## src/rtl/psrv32_pkg.sv

```systemverilog
// Shared constants and types for the psrv32 RV32M multiply/divide unit.
// Holds XLEN, opcode/funct7 match values, funct3 op codes and the FSM enum.
package psrv32_pkg;

  localparam int XLEN = 32;

  localparam logic [6:0] OPCODE_OP     = 7'b0110011;
  localparam logic [6:0] FUNCT7_MULDIV = 7'b0000001;

  localparam logic [2:0] F3_MUL    = 3'd0;
  localparam logic [2:0] F3_MULH   = 3'd1;
  localparam logic [2:0] F3_MULHSU = 3'd2;
  localparam logic [2:0] F3_MULHU  = 3'd3;
  localparam logic [2:0] F3_DIV    = 3'd4;
  localparam logic [2:0] F3_DIVU   = 3'd5;
  localparam logic [2:0] F3_REM    = 3'd6;
  localparam logic [2:0] F3_REMU   = 3'd7;

  typedef enum logic [1:0] {
    IDLE,
    CALC,
    DONE
  } md_state_e;

endpackage

```

## src/rtl/execute_muldiv_unit_if.sv

```systemverilog
// D/E-side operand bundle and result/stall bundle of the muldiv unit.
// master: pipeline side (drives de_*, flush_i); slave: the muldiv unit.
interface execute_muldiv_unit_if;
  import psrv32_pkg::*;

  logic [6:0]      de_opcode_i;
  logic [2:0]      de_funct3_i;
  logic [6:0]      de_funct7_i;
  logic [4:0]      de_rd_i;
  logic [XLEN-1:0] de_read_data1_i;
  logic [XLEN-1:0] de_read_data2_i;
  logic            flush_i;
  logic            md_stall_o;
  logic            md_busy_o;
  logic            md_valid_o;
  logic [XLEN-1:0] md_result_o;
  logic [4:0]      md_rd_o;

  modport master (
    output de_opcode_i, de_funct3_i, de_funct7_i, de_rd_i,
    output de_read_data1_i, de_read_data2_i, flush_i,
    input  md_stall_o, md_busy_o, md_valid_o, md_result_o, md_rd_o
  );

  modport slave (
    input  de_opcode_i, de_funct3_i, de_funct7_i, de_rd_i,
    input  de_read_data1_i, de_read_data2_i, flush_i,
    output md_stall_o, md_busy_o, md_valid_o, md_result_o, md_rd_o
  );

endinterface

```

## src/rtl/muldiv_iter_core.sv

```systemverilog
// Iterative datapath: 2*XLEN accumulator, step counter, shift-add / restoring divide.
// Ports: load_i/step_i control, div_i mode, a_i/b_i magnitudes, acc_nxt_o, last_o.
module muldiv_iter_core
  import psrv32_pkg::*;
(
  input  logic              clk_i,
  input  logic              reset_i,
  input  logic              load_i,
  input  logic              step_i,
  input  logic              div_i,
  input  logic [XLEN-1:0]   a_i,
  input  logic [XLEN-1:0]   b_i,
  output logic [2*XLEN-1:0] acc_nxt_o,
  output logic              last_o
);

  localparam int CW = $clog2(XLEN);

  logic [2*XLEN-1:0] acc;
  logic [XLEN-1:0]   b_q;
  logic [CW-1:0]     cnt;
  logic              div_q;

  logic [XLEN:0] sum;
  logic [XLEN:0] sh;
  logic [XLEN:0] diff;
  logic          ge;

  // mul: acc = {partial, multiplier}; div: acc = {remainder, dividend/quotient}
  always_comb begin
    sum = {1'b0, acc[2*XLEN-1:XLEN]} + (acc[0] ? {1'b0, b_q} : '0);
    sh   = acc[2*XLEN-1:XLEN-1];
    diff = sh - {1'b0, b_q};
    ge   = ~diff[XLEN];
    if (div_q)
      acc_nxt_o = {(ge ? diff[XLEN-1:0] : sh[XLEN-1:0]),
                   acc[XLEN-2:0], ge};
    else
      acc_nxt_o = {sum, acc[XLEN-1:1]};
  end

  assign last_o = (cnt == CW'(XLEN - 1));

  always_ff @(posedge clk_i or posedge reset_i) begin
    if (reset_i) begin
      acc   <= '0;
      b_q   <= '0;
      cnt   <= '0;
      div_q <= 1'b0;
    end else if (load_i) begin
      acc   <= {{XLEN{1'b0}}, a_i};
      b_q   <= b_i;
      cnt   <= '0;
      div_q <= div_i;
    end else if (step_i) begin
      acc <= acc_nxt_o;
      cnt <= cnt + 1'b1;
    end
  end

endmodule

```

## src/rtl/execute_muldiv_unit.sv

```systemverilog
// RV32M multiply/divide unit for the execute stage: FSM, signs, special cases, stall.
// Ports: clk_i, reset_i, bus (slave). Define PSRV32_FAST_MUL_EN for 1-cycle multiply.
module execute_muldiv_unit
  import psrv32_pkg::*;
(
  input  logic                 clk_i,
  input  logic                 reset_i,
  execute_muldiv_unit_if.slave bus
);

  md_state_e state;

  logic [2:0]      op_q;
  logic [4:0]      rd_q;
  logic            neg_q;
  logic            rneg_q;
  logic            valid_q;
  logic [XLEN-1:0] result_q;
  logic [4:0]      md_rd_q;

  logic [2:0]      f3;
  logic [XLEN-1:0] a;
  logic [XLEN-1:0] b;
  logic            match;
  logic            start;
  logic            is_div;
  logic            a_signed;
  logic            b_signed;
  logic            sa;
  logic            sb;
  logic [XLEN-1:0] a_mag;
  logic [XLEN-1:0] b_mag;
  logic            div_zero;
  logic            ovf;
  logic            special;
  logic [XLEN-1:0] spec_res;

  logic [2*XLEN-1:0] acc_nxt;
  logic              last;
  logic [2*XLEN-1:0] prod;
  logic [XLEN-1:0]   quo;
  logic [XLEN-1:0]   rem;
  logic [XLEN-1:0]   calc_res;

  assign f3 = bus.de_funct3_i;
  assign a  = bus.de_read_data1_i;
  assign b  = bus.de_read_data2_i;

  assign match = (bus.de_opcode_i == OPCODE_OP) &&
                 (bus.de_funct7_i == FUNCT7_MULDIV);
  assign start = (state == IDLE) && match && !bus.flush_i;

  always_comb begin
    is_div   = f3[2];
    a_signed = (f3 == F3_MULH) || (f3 == F3_MULHSU) ||
               (f3 == F3_DIV)  || (f3 == F3_REM);
    b_signed = (f3 == F3_MULH) || (f3 == F3_DIV) ||
               (f3 == F3_REM);
    sa       = a_signed & a[XLEN-1];
    sb       = b_signed & b[XLEN-1];
    a_mag    = sa ? -a : a;
    b_mag    = sb ? -b : b;
    div_zero = is_div && (b == '0);
    ovf      = ((f3 == F3_DIV) || (f3 == F3_REM)) &&
               (a == {1'b1, {(XLEN-1){1'b0}}}) && (b == '1);
    special  = div_zero || ovf;
    // f3[1] separates REM/REMU from DIV/DIVU
    if (div_zero)
      spec_res = f3[1] ? a : '1;
    else
      spec_res = f3[1] ? '0 : {1'b1, {(XLEN-1){1'b0}}};
  end

  always_comb begin
    prod = neg_q ? -acc_nxt : acc_nxt;
    quo  = acc_nxt[XLEN-1:0];
    rem  = acc_nxt[2*XLEN-1:XLEN];
    if (op_q[2])
      calc_res = op_q[1] ? (rneg_q ? -rem : rem)
                         : (neg_q  ? -quo : quo);
    else if (op_q == F3_MUL)
      calc_res = prod[XLEN-1:0];
    else
      calc_res = prod[2*XLEN-1:XLEN];
  end

`ifdef PSRV32_FAST_MUL_EN
  logic [2*XLEN-1:0] fprod;
  logic [2*XLEN-1:0] fsprod;
  logic [XLEN-1:0]   fast_res;

  always_comb begin
    fprod  = {{XLEN{1'b0}}, a_mag} * {{XLEN{1'b0}}, b_mag};
    fsprod = (sa ^ sb) ? -fprod : fprod;
    fast_res = (f3 == F3_MUL) ? fsprod[XLEN-1:0]
                              : fsprod[2*XLEN-1:XLEN];
  end
`endif

  muldiv_iter_core u_core (
    .clk_i     (clk_i),
    .reset_i   (reset_i),
    .load_i    (start),
    .step_i    (state == CALC),
    .div_i     (is_div),
    .a_i       (a_mag),
    .b_i       (b_mag),
    .acc_nxt_o (acc_nxt),
    .last_o    (last)
  );

  always_ff @(posedge clk_i or posedge reset_i) begin
    if (reset_i) begin
      state    <= IDLE;
      op_q     <= '0;
      rd_q     <= '0;
      neg_q    <= 1'b0;
      rneg_q   <= 1'b0;
      valid_q  <= 1'b0;
      result_q <= '0;
      md_rd_q  <= '0;
    end else begin
      unique case (state)
        IDLE: begin
          valid_q <= 1'b0;
          if (start) begin
            op_q   <= f3;
            rd_q   <= bus.de_rd_i;
            neg_q  <= sa ^ sb;
            rneg_q <= sa;
            if (special) begin
              result_q <= spec_res;
              md_rd_q  <= bus.de_rd_i;
              valid_q  <= 1'b1;
              state    <= DONE;
`ifdef PSRV32_FAST_MUL_EN
            end else if (!is_div) begin
              result_q <= fast_res;
              md_rd_q  <= bus.de_rd_i;
              valid_q  <= 1'b1;
              state    <= DONE;
`endif
            end else begin
              state <= CALC;
            end
          end
        end
        CALC: begin
          if (bus.flush_i) begin
            state <= IDLE;
          end else if (last) begin
            result_q <= calc_res;
            md_rd_q  <= rd_q;
            valid_q  <= 1'b1;
            state    <= DONE;
          end
        end
        DONE: begin
          valid_q <= 1'b0;
          state   <= IDLE;
        end
        default: state <= IDLE;
      endcase
    end
  end

  assign bus.md_stall_o  = !reset_i && (start || (state == CALC));
  assign bus.md_busy_o   = (state != IDLE);
  assign bus.md_valid_o  = valid_q && !bus.flush_i;
  assign bus.md_result_o = result_q;
  assign bus.md_rd_o     = md_rd_q;

endmodule

```

## src/flat_wrapper.sv

```systemverilog
// flat-port wrapper written by rule: the top's interface ports become plain ports
module execute_muldiv_unit_flat import psrv32_pkg::*;
  (clk_i, reset_i, bus_de_opcode_i, bus_de_funct3_i, bus_de_funct7_i, bus_de_rd_i, bus_de_read_data1_i, bus_de_read_data2_i, bus_flush_i, bus_md_stall_o, bus_md_busy_o, bus_md_valid_o, bus_md_result_o, bus_md_rd_o);
  execute_muldiv_unit_if bus_i ();
  input  logic clk_i;
  input  logic reset_i;
  input wire logic [$bits(bus_i.de_opcode_i)-1:0] bus_de_opcode_i;
  input wire logic [$bits(bus_i.de_funct3_i)-1:0] bus_de_funct3_i;
  input wire logic [$bits(bus_i.de_funct7_i)-1:0] bus_de_funct7_i;
  input wire logic [$bits(bus_i.de_rd_i)-1:0] bus_de_rd_i;
  input wire logic [$bits(bus_i.de_read_data1_i)-1:0] bus_de_read_data1_i;
  input wire logic [$bits(bus_i.de_read_data2_i)-1:0] bus_de_read_data2_i;
  input wire logic [$bits(bus_i.flush_i)-1:0] bus_flush_i;
  output wire logic [$bits(bus_i.md_stall_o)-1:0] bus_md_stall_o;
  output wire logic [$bits(bus_i.md_busy_o)-1:0] bus_md_busy_o;
  output wire logic [$bits(bus_i.md_valid_o)-1:0] bus_md_valid_o;
  output wire logic [$bits(bus_i.md_result_o)-1:0] bus_md_result_o;
  output wire logic [$bits(bus_i.md_rd_o)-1:0] bus_md_rd_o;
  assign bus_i.de_opcode_i = bus_de_opcode_i;
  assign bus_i.de_funct3_i = bus_de_funct3_i;
  assign bus_i.de_funct7_i = bus_de_funct7_i;
  assign bus_i.de_rd_i = bus_de_rd_i;
  assign bus_i.de_read_data1_i = bus_de_read_data1_i;
  assign bus_i.de_read_data2_i = bus_de_read_data2_i;
  assign bus_i.flush_i = bus_flush_i;
  assign bus_md_stall_o = bus_i.md_stall_o;
  assign bus_md_busy_o = bus_i.md_busy_o;
  assign bus_md_valid_o = bus_i.md_valid_o;
  assign bus_md_result_o = bus_i.md_result_o;
  assign bus_md_rd_o = bus_i.md_rd_o;
  execute_muldiv_unit u_core (.clk_i(clk_i), .reset_i(reset_i), .bus(bus_i));
endmodule
```

## config.mk

```make
export PLATFORM = ihp-sg13g2
export DESIGN_NAME = execute_muldiv_unit_flat
export DESIGN_NICKNAME = d
export VERILOG_FILES = /design/src/rtl/psrv32_pkg.sv /design/src/rtl/execute_muldiv_unit_if.sv /design/src/rtl/muldiv_iter_core.sv /design/src/rtl/execute_muldiv_unit.sv /design/src/flat_wrapper.sv
export SDC_FILE = /design/constraint.sdc
export NUM_CORES = 1
export LEC_CHECK = 0
export ABC_AREA = 1
export BUFFER_PORTS_ARGS = -buffer_cell sg13g2_buf_4
export CAP_MARGIN = 20
export CORE_MARGIN = 24
export CORE_UTILIZATION = 56
export CTS_CLUSTER_DIAMETER = 80
export DETAILED_ROUTE_END_ITERATION = 6
export PLACE_DENSITY = 0.84
export SLEW_MARGIN = 0
export SYNTH_ARGS = -nofsm -noshare
export SYNTH_HDL_FRONTEND = slang
export SYNTH_SLANG_ARGS = --single-unit
```

## constraint.sdc

```tcl
create_clock -name clk_i -period 5.15 [get_ports clk_i]
set_input_delay 0.515 -clock clk_i [delete_from_list [all_inputs] [get_ports clk_i]]
set_output_delay 0.515 -clock clk_i [all_outputs]
set_load 0.01 [all_outputs]
```

; After elaboration in Yosys (flattened, before gate mapping)
; Index checks and enable logic that the tools add are counted.
[totals]
ff_bits = 152
latch_bits = 0
ram_bits = 0
rom_bits = 0
input_bits = 89
output_inout_bits = 40
word_cells = 107
mem_count = 0
[classes]
n_addsub = 8
multipliers = 0
div = 0
magnitude_cmp = 0
eq_ne = 16
n_shift = 0
n_mux = 38
n_bitwise = 4
reduce_logical = 29
[op_table]
columns = op, count
row1 = 32-bit 2-to-1 mux, 16
row2 = 64-bit 2-to-1 mux, 4
row3 = 32-bit negator, 4
row4 = "32-bit == test, second input constant", 2
row5 = 64-bit negator, 1
row6 = 32-bit one-hot mux with 2 select lines, 1
row7 = 32-bit by 33-bit adder with 33-bit output, 1
row8 = 33-bit by 32-bit subtractor with 33-bit output, 1
row9 = 32-bit zero test, 1
row10 = 5-bit 2-to-1 mux, 6
row11 = 5-bit one-hot mux with 2 select lines, 1
row12 = 1-bit logical AND, 8
row13 = 1-bit logical OR, 8
row14 = 2-bit 2-to-1 mux, 4
row15 = "7-bit by 1-bit == test with 1-bit output, second input constant", 1
row16 = "7-bit by 6-bit == test with 1-bit output, second input constant", 1
row17 = "3-bit == test, second input constant", 2
row18 = "2-bit by 1-bit inequality test with 1-bit output, second input constant", 3
row19 = 2-bit nonzero test, 3
row20 = "5-bit by 1-bit adder with 5-bit output, second input constant", 1
row21 = "5-bit == test, second input constant", 1
row22 = 5-bit AND reduction, 1
row23 = 1-bit 2-to-1 mux, 4
row24 = 2-bit one-hot mux with 2 select lines, 1
row25 = 16 further kinds, 19

; Longest topological paths before layout
; Gate-level depths: netlist (run 1).
[logic_depth]
depth_word = 10
ltp_mapped = 52
depth_no_buf = 49

; Modules after synthesis
; Synthesis (run 1) repeated with hierarchy kept, for this count alone.
[hier_totals]
cells_unflattened = 2428
area_unflattened_um2 = 27539.0
[by_module_without_submodules]
columns = module, instances, cells_per_inst, area_each_um2, seq_area_each_um2
row1 = muldiv_iter_core, 1, 1215, 14865.6, 4996.9
row2 = execute_muldiv_unit, 1, 1213, 12673.4, 2449.4

; Worst setup path before layout (run 1)
; No wires, ideal clock.
[synth_timing]
path_type = in2reg
from = in bus_de_read_data1_i[1]
to = reg u_core.result_q[14] (netlist: u_core.bus.md_result_o[14])
setup_ns = 0.116
arrival_ns = 3.652
required_time_ns = 5.034
slack_ns = 1.381
path_stages = 52
n_path_buf = 3
path_cell_list = nor2_2 nand3b_1 nor2_2 inv_2 nor2_2 inv_2 nor2_2 nand3_1 nor2_2 inv_2 nor2_2 inv_2 nor2_2 nand2_2 nor2_2 inv_2 nor2_2 inv_2 (+16 left out) nor2_2 inv_2 nor2_2 nand2_2 nor2_2 inv_2 nor3_2 a21oi_2 nand2_2 nand2_2 buf_8 nor2_2 buf_8 inv_16 buf_16 a21oi_2 nand2_2 nand2_2
[synth_rtl]
columns = item, line_no
row1 = "start, declared", flat_wrapper.sv:11  ; input wire logic [$bits(bus_i.de_read_data1_i)-1:0] bus_de_read_data1_i;
row2 = "end signal, assigned", execute_muldiv_unit.sv:132  ; result_q <= spec_res;
row3 = "end signal, assigned", execute_muldiv_unit.sv:152  ; result_q <= calc_res;
row4 = "end, declared", execute_muldiv_unit.sv:18  ; logic [XLEN-1:0] result_q;

; Worst setup path in the final report (run 1)
[layout_timing]
from = reg u_core.u_core.b_q[0]
to = reg u_core.result_q[27] (netlist: u_core.bus.md_result_o[27])
[layout_between]
elab_chain_len = 10
word_cells_on_any_way = 18
cone_classes = 5 x add/sub / 12 x mux / 1 x bitwise
[layout_rtl]
columns = item, line_no
row1 = "start, declared", muldiv_iter_core.sv:20  ; logic [XLEN-1:0] b_q;
row2 = "start signal, assigned", muldiv_iter_core.sv:52  ; b_q <= b_i;
row3 = 32-bit 2-to-1 mux or 33-bit by 32-bit subtractor with 33-bit output (tied branches), "muldiv_iter_core.sv:31, muldiv_iter_core.sv:33"
row4 = 32-bit by 33-bit adder with 33-bit output (tied with other cells), muldiv_iter_core.sv:31  ; sum = {1'b0, acc[2*XLEN-1:XLEN]} + (acc[0] ? {1'b0, b_q} : '0);
row5 = 64-bit 2-to-1 mux *, muldiv_iter_core.sv:35  ; if (div_q)
row6 = 64-bit negator (tied with other cells), execute_muldiv_unit.sv:75  ; prod = neg_q ? -acc_nxt : acc_nxt;
row7 = 64-bit 2-to-1 mux (tied with other cells), execute_muldiv_unit.sv:75
row8 = 32-bit 2-to-1 mux (on tied branches), "execute_muldiv_unit.sv:81, execute_muldiv_unit.sv:79"
row9 = 32-bit 2-to-1 mux *, execute_muldiv_unit.sv:78  ; if (op_q[2])
row10 = 32-bit 2-to-1 mux *, execute_muldiv_unit.sv:151  ; end else if (last) begin
row11 = 32-bit 2-to-1 mux *, execute_muldiv_unit.sv:149  ; if (bus.flush_i) begin
row12 = 32-bit one-hot mux with 2 select lines *, execute_muldiv_unit.sv:123  ; unique case (state)
; Every way passes the cells marked *; elsewhere a longest branch is shown, timed or not. The select of a mux whose other input is x is not followed.
; A chain may end at the register's enable or synchronous reset.

==> results.json, run 1 <==
{
  "status": "finished, violations left",
  "violations": "fanout limit",
  "avgSynthCellArea_sq_um": 11.1,
  "cpMostUsedCell": "nand2_2",
  "clkPwrFrac": 0.369,
  "cts_root_buf": "buf_8",
  "min_from": "u_core.bus.md_rd_o[0]",
  "critical_path_required_ns": 5.42,
  "drv_fanout": 1,
  "critPathMaxStageDelay_ns": 0.29,
  "initial_core_util": 0.572,
  "synth_seq_area_share": 0.264,
  "peakVddDrop_mv": 5.82,
  "worst_r2r_path_depth": 45,
  "seqPwrFrac": 0.418,
  "postRouteAntennaNets": 0,
  "fillers": 2702,
  "antenna_cells": 0,
  "hold_viol": 0,
  "floorplan.die_area_sq_um": 73900,
  "yosysUniqueCellTypes": 35,
  "clock_skew_ns": 0.0232,
  "synth-seq-cells": 151,
  "power_uw": 3730,
  "drt_pass1_iterations": 5,
  "final_cell_mix": "489 x nand2_1, 282 x inv_1, 238 x nand3_1",
  "row_count": 58,
  "grt_max_degree": 17,
  "timing.rr.start": "u_core.u_core.b_q[0]",
  "wl_metal4_mm": 5.51,
  "power_density_nw_per_um2": 121,
  "crit_type": "register to register",
  "grt_pass1_wl_mm": 110,
  "wl_metal3_mm": 32.2,
  "first_iter_violations": 1405,
  "max_slew_margin": 0.798,
  "grt_pass1_vias": 16700,
  "die_w_microns": 272,
  "antenna_found_initial": 0,
  "grtUsageTotal": 0.123,
  "hold_buffers": 0,
  "internal_power_uw": 2730,
  "post-route-util": 0.630,
  "swShare": 0.266,
  "netlist_area_sq_um": 28100,
  "drcViolationCount": 0,
  "max_freq_mhz": 216,
  "p_leak_uw": 1.29,
  "cts_tree": "built",
  "fin_tns_setup_ns": 0,
  "path_clk_slew_ns": 0.03,
  "syn_inst": 2525,
  "min_period_ns": 4.64,
  "yosys.area.top_type": "dfrbpq_1",
  "wl_metal2_mm": 32.8,
  "port_buffers": 128,
  "drive_gt1_frac": 0.117,
  "vias": 17700,
  "worstPathArrival_ns": 4.90,
  "clk_latency_ns": 0.38,
  "cts_resized": 0,
  "worstHoldEndpoint": "u_core.bus.md_rd_o[0]",
  "io_pins": 129,
  "syn_to_final_growth_pct": 10.1,
  "crit_fanout": 8,
  "via_per_inst": 6.55,
  "power_frac_comb": 0.213,
  "tap_cells": 0,
  "ff2ff_setup_slack_ns": 0.51,
  "setup.worst_path.start_class": "register",
  "rsz0062_at_grt": "false",
  "setup_viol": 0,
  "min_path_cells": 2,
  "drt-total-wl_mm": 70.7,
  "synth_top_area_share": 0.264,
  "die_h_microns": 272,
  "drv_cap": 0,
  "synth_area_leaders": "dfrbpq_1 26%, nand2_1 13%, nand3_1 7.7%, o21ai_1 7.6%, a21oi_1 6.9%",
  "p_sw_uw": 992,
  "dp_hpwl_mm": 57.4,
  "cp-end-kind": "register",
  "wl_per_cell_microns": 26.2,
  "nNetsFinal": 2782,
  "min_path_type": "register to register",
  "ctsLongestPathBuffers": 3,
  "worst_hold_slack_ns": 0.296,
  "finalWeightedCongestion": 0.565,
  "fin_crit_sh": 0.900,
  "clkSinkCount": 151,
  "ys_warn_count": 1,
  "cts_setup_buffers": 0,
  "grt_overflow": 0,
  "cts_made_buffers": 49,
  "core_sq_um": 49000,
  "crit_path_top_delay_cell": "nand3_1",
  "worst_slew_pin_slew_ns": 0.506,
  "final_common_cell": "nand2_1",
  "drv_slew": 0,
  "htreeDepth": 5,
  "synth_nets": 2614,
  "r2r_end": "u_core.bus.md_result_o[27]"
}
## cells by family after synthesis
family                    count (synthesis)  share of synthesized area
and+or+nand+nor                        1281                      0.382
xor gates and xnor gates                117                     0.0605
buffers and inverters                   474                      0.124
AOI/OAI and AO/OA                       499                      0.168
muxes                                     3                    0.00194
DFF                                     151                      0.264
## per-stage QoR
stage          area (sq um)  worst slack [ns]  cells
2_1_floorplan         28100              1.38   2525
3_3_place_gp          29400             0.604   2642
3_5_place_dp          29400             0.454   2642
4_1_cts               30900             0.638   2700
5_1_grt               30900             0.187   2700
6_report              30900             0.515   2700
## state kept, by name, indices dropped and copies added, names as in the netlist
signal and count:
u_core.bus.md_rd_o 5, u_core.rd_q 5, u_core.valid_q 1, u_core.neg_q 1, u_core.bus.md_result_o 32, u_core.u_core.acc 64, u_core.rneg_q 1, u_core.u_core.cnt 5
u_core.state 2, u_core.op_q 3, u_core.u_core.b_q 32
## worst max-delay path by stage
stage | from | end | slack (ns)
after floorplan | bus_de_read_data1_i[1] | u_core.bus.md_result_o[14] | 1.38
after global placement | bus_de_read_data2_i[2] | u_core.bus.md_result_o[9] | 0.60
after detailed placement | bus_de_read_data2_i[2] | u_core.bus.md_result_o[9] | 0.45
after CTS | u_core.u_core.b_q[0] | u_core.bus.md_result_o[27] | 0.64
after global routing | u_core.u_core.b_q[0] | u_core.bus.md_result_o[27] | 0.19
final | u_core.u_core.b_q[0] | u_core.bus.md_result_o[27] | 0.51
## cells in the mapped netlist
| master | number |
|---|---|
| nand4_1 | 19 |
| nand2b_2 | 1 |
| buf_1 | 126 |
| inv_2 | 18 |
| nand2_1 | 489 |
| nor2_1 | 231 |
| mux2_1 | 3 |
| nor4_1 | 14 |
| inv_16 | 1 |
| buf_16 | 3 |
| nor3_1 | 46 |
| nand3_1 | 238 |
| buf_8 | 13 |
| a21o_1 | 11 |
| inv_1 | 273 |
| nor2_2 | 33 |
| nor3_2 | 7 |
| and3_1 | 1 |
| nor2b_1 | 50 |
| o21ai_1 | 234 |
| inv_4 | 2 |
| a21oi_2 | 15 |
| a221oi_1 | 6 |
| a22oi_1 | 20 |
| nand3b_1 | 31 |
| buf_4 | 20 |
| buf_2 | 18 |
| dfrbpq_1 | 151 |
| xnor2_1 | 95 |
| nor2b_2 | 3 |
| a21oi_1 | 213 |
| nand2_2 | 57 |
| xor2_1 | 22 |
| and2_1 | 9 |
| nand2b_1 | 52 |
## critical path, delay by kind of cell, from the launching register on
| kind | cells | cell delay, ns |
|---|---|---|
| compound gates | 1 | 0.15 |
| flops | 1 | 0.21 |
| buf+inv | 3 | 0.33 |
| simple gates | 41 | 3.80 |
## cell type report
cell class,count,area [sq um],share of cell area
Multi-Input combinational cell,1900,17200,0.556
Clock inverter,9,49.0,0.00159
Timing Repair Buffer,297,3090,0.100
Clock buffer,49,1500,0.0487
Sequential cell,151,7400,0.239
Inverter,294,1670,0.0541
## metal layers
layer / global-route usage / share of wire / vias up
Metal5: 0 / 0.0026 / -
Metal4: 0.00438 / 0.078 / 27
Metal2: 0.298 / 0.46 / 8104
Metal3: 0.202 / 0.46 / 965
Metal1: - / - / 8586
## power groups by stage
stage	registers, uW	logic (uW)	clock network (uW)
6_report	1560	793	1380
5_1_grt	1560	865	1440
4_1_cts	1560	772	1380
3_5_place_dp	1570	764	0
3_3_place_gp	1570	744	0
2_1_floorplan	1570	593	0
Note: power is estimated with default switching activity, not from simulation.
==> inputs of run 2 (changes only) <==
CORE_UTILIZATION = 45   (was 56)
PLACE_DENSITY = 0.71   (was 0.84)
==> results.json, run 2 (synthesized netlist as in run 1, its figures left out) <==
{
  "max_slew_margin": 0.788,
  "largest_reg_flops": 64,
  "post-route-util": 0.504,
  "vias": 17200,
  "hold_viol": 0,
  "fin_crit_sh": 0.905,
  "p_leak_uw": 2.03,
  "row_count": 65,
  "grt_pass1_vias": 16500,
  "min_from": "u_core.u_core.cnt[3]",
  "min_period_ns": 4.66,
  "htreeDepth": 5,
  "crit_fanout": 8,
  "cts_made_buffers": 49,
  "drive_gt1_frac": 0.116,
  "core_sq_um": 61300,
  "critPathMaxStageDelay_ns": 0.28,
  "port_buffers": 128,
  "timing.rr.start": "u_core.u_core.acc[31]",
  "placed_cells": 2644,
  "violations": "fanout limit",
  "crit_path_top_delay_cell": "o21ai_1",
  "setup.worst_path.start_class": "register",
  "ctsLongestPathBuffers": 3,
  "fillers": 3789,
  "grt_use_metal3": 0.179,
  "regMostFlops": "u_core.u_core.acc",
  "stdcell_count": 2702,
  "min_path_type": "register to register",
  "drt-total-wl_mm": 72.0,
  "cts_resized": 0,
  "drv_slew": 0,
  "die_h_microns": 298,
  "peakVddDrop_mv": 2.71,
  "cpMostUsedCell": "nand2_2",
  "clock_skew_ns": 0.0102,
  "dp_hpwl_mm": 59.9,
  "status": "finished, violations left",
  "clk_latency_ns": 0.38,
  "cts_root_buf": "buf_8",
  "crit_type": "register to register",
  "io_pins": 129,
  "critical_path_required_ns": 5.40,
  "path_clk_slew_ns": 0.02,
  "initial_core_util": 0.458,
  "final_common_cell": "nand2_1",
  "die_w_microns": 298,
  "tap_cells": 0,
  "grt_overflow": 0,
  "r2r_end": "u_core.bus.md_result_o[10]",
  "cts_setup_buffers": 0,
  "drt_pass1_iterations": 5,
  "grtUsageTotal": 0.105,
  "power_density_nw_per_um2": 120,
  "via_per_inst": 6.35,
  "worst_r2r_path_depth": 43,
  "hold_buffers": 0,
  "worstHoldEndpoint": "u_core.u_core.cnt[3]",
  "grt_max_degree": 17,
  "use_metal2": 0.245,
  "grtUsagemetal4": 0.000769,
  "cp-end-kind": "register",
  "wl_per_cell_microns": 26.6,
  "rsz0062_at_grt": "false",
  "postRouteAntennaNets": 0,
  "first_iter_violations": 1123,
  "fin_tns_setup_ns": 0,
  "floorplan.die_area_sq_um": 88700,
  "antenna_cells": 0,
  "drcViolationCount": 0,
  "worst_slew_pin_slew_ns": 0.532,
  "final_cell_mix": "489 x nand2_1, 282 x inv_1, 238 x nand3_1",
  "grt.busiest_layer": "Metal2",
  "min_path_cells": 2,
  "grt_pass1_wl_mm": 111,
  "nNetsFinal": 2784,
  "max_freq_mhz": 215,
  "worstPathArrival_ns": 4.91,
  "syn_to_final_growth_pct": 10.1,
  "finalWeightedCongestion": 0.544,
  "clkSinkCount": 151,
  "drv_cap": 0,
  "cts_tree": "built",
  "antenna_found_initial": 0,
  "drv_fanout": 1,
  "ff2ff_setup_slack_ns": 0.49,
  "setup_viol": 0
}
run 2: changes by cell type in the layout (fill, tap and decap cells not counted), sizes merged:
cell	previous run	this run
buf	346	348
run 2: power by group:
group	switching, uW	internal [uW]
registers	21.6	1540
clock network	436	926
logic	520	272
run 2: per-stage QoR:
stage	area [sq um]	worst slack, ns	hold WS [ns]	total power [uW]
6_report	30900	0.489	0.288	3710
2_1_floorplan	28100	1.38	0.265	2160
3_3_place_gp	29400	0.415	0.277	2330
5_1_grt	30900	0.111	0.271	3860
3_5_place_dp	29400	0.278	0.278	2340
4_1_cts	30900	0.631	0.275	3700
run 2: per-layer routing:
layer	part of all wire	wire (microns)
Metal2	0.47	34200
Metal4	0.053	3780
Metal5	0.00093	67
Metal3	0.47	34000
run 2: worst max-delay path, delay by kind of cell, from the launching register on:
| kind | cells | cell delay, ns |
|---|---|---|
| simple gates | 37 | 3.32 |
| compound gates | 2 | 0.44 |
| buf+inv | 3 | 0.36 |
| flops | 1 | 0.22 |
| xor+xnor | 1 | 0.18 |
run 2: final cells by class:
class	instances	area, sq um	share of cell area
sequential	151	7400	0.239
multi-input combinational	1900	17200	0.556
clock buffer	49	1500	0.0487
clock inverter	9	49.0	0.00158
timing repair buffer	299	3100	0.100
inverter	294	1670	0.0541
run 2: how the worst max path moves through the flow:
stage	from	to	depth (start not counted)
after floorplan	bus_de_read_data1_i[1]	u_core.bus.md_result_o[14]	52
after global placement	bus_de_read_data1_i[1]	u_core.bus.md_result_o[26]	51
after detailed placement	bus_de_read_data1_i[0]	u_core.bus.md_result_o[26]	51
after CTS	u_core.u_core.acc[31]	u_core.bus.md_result_o[10]	43
after global routing	bus_de_read_data1_i[0]	u_core.bus.md_result_o[5]	51
final	u_core.u_core.acc[31]	u_core.bus.md_result_o[10]	43
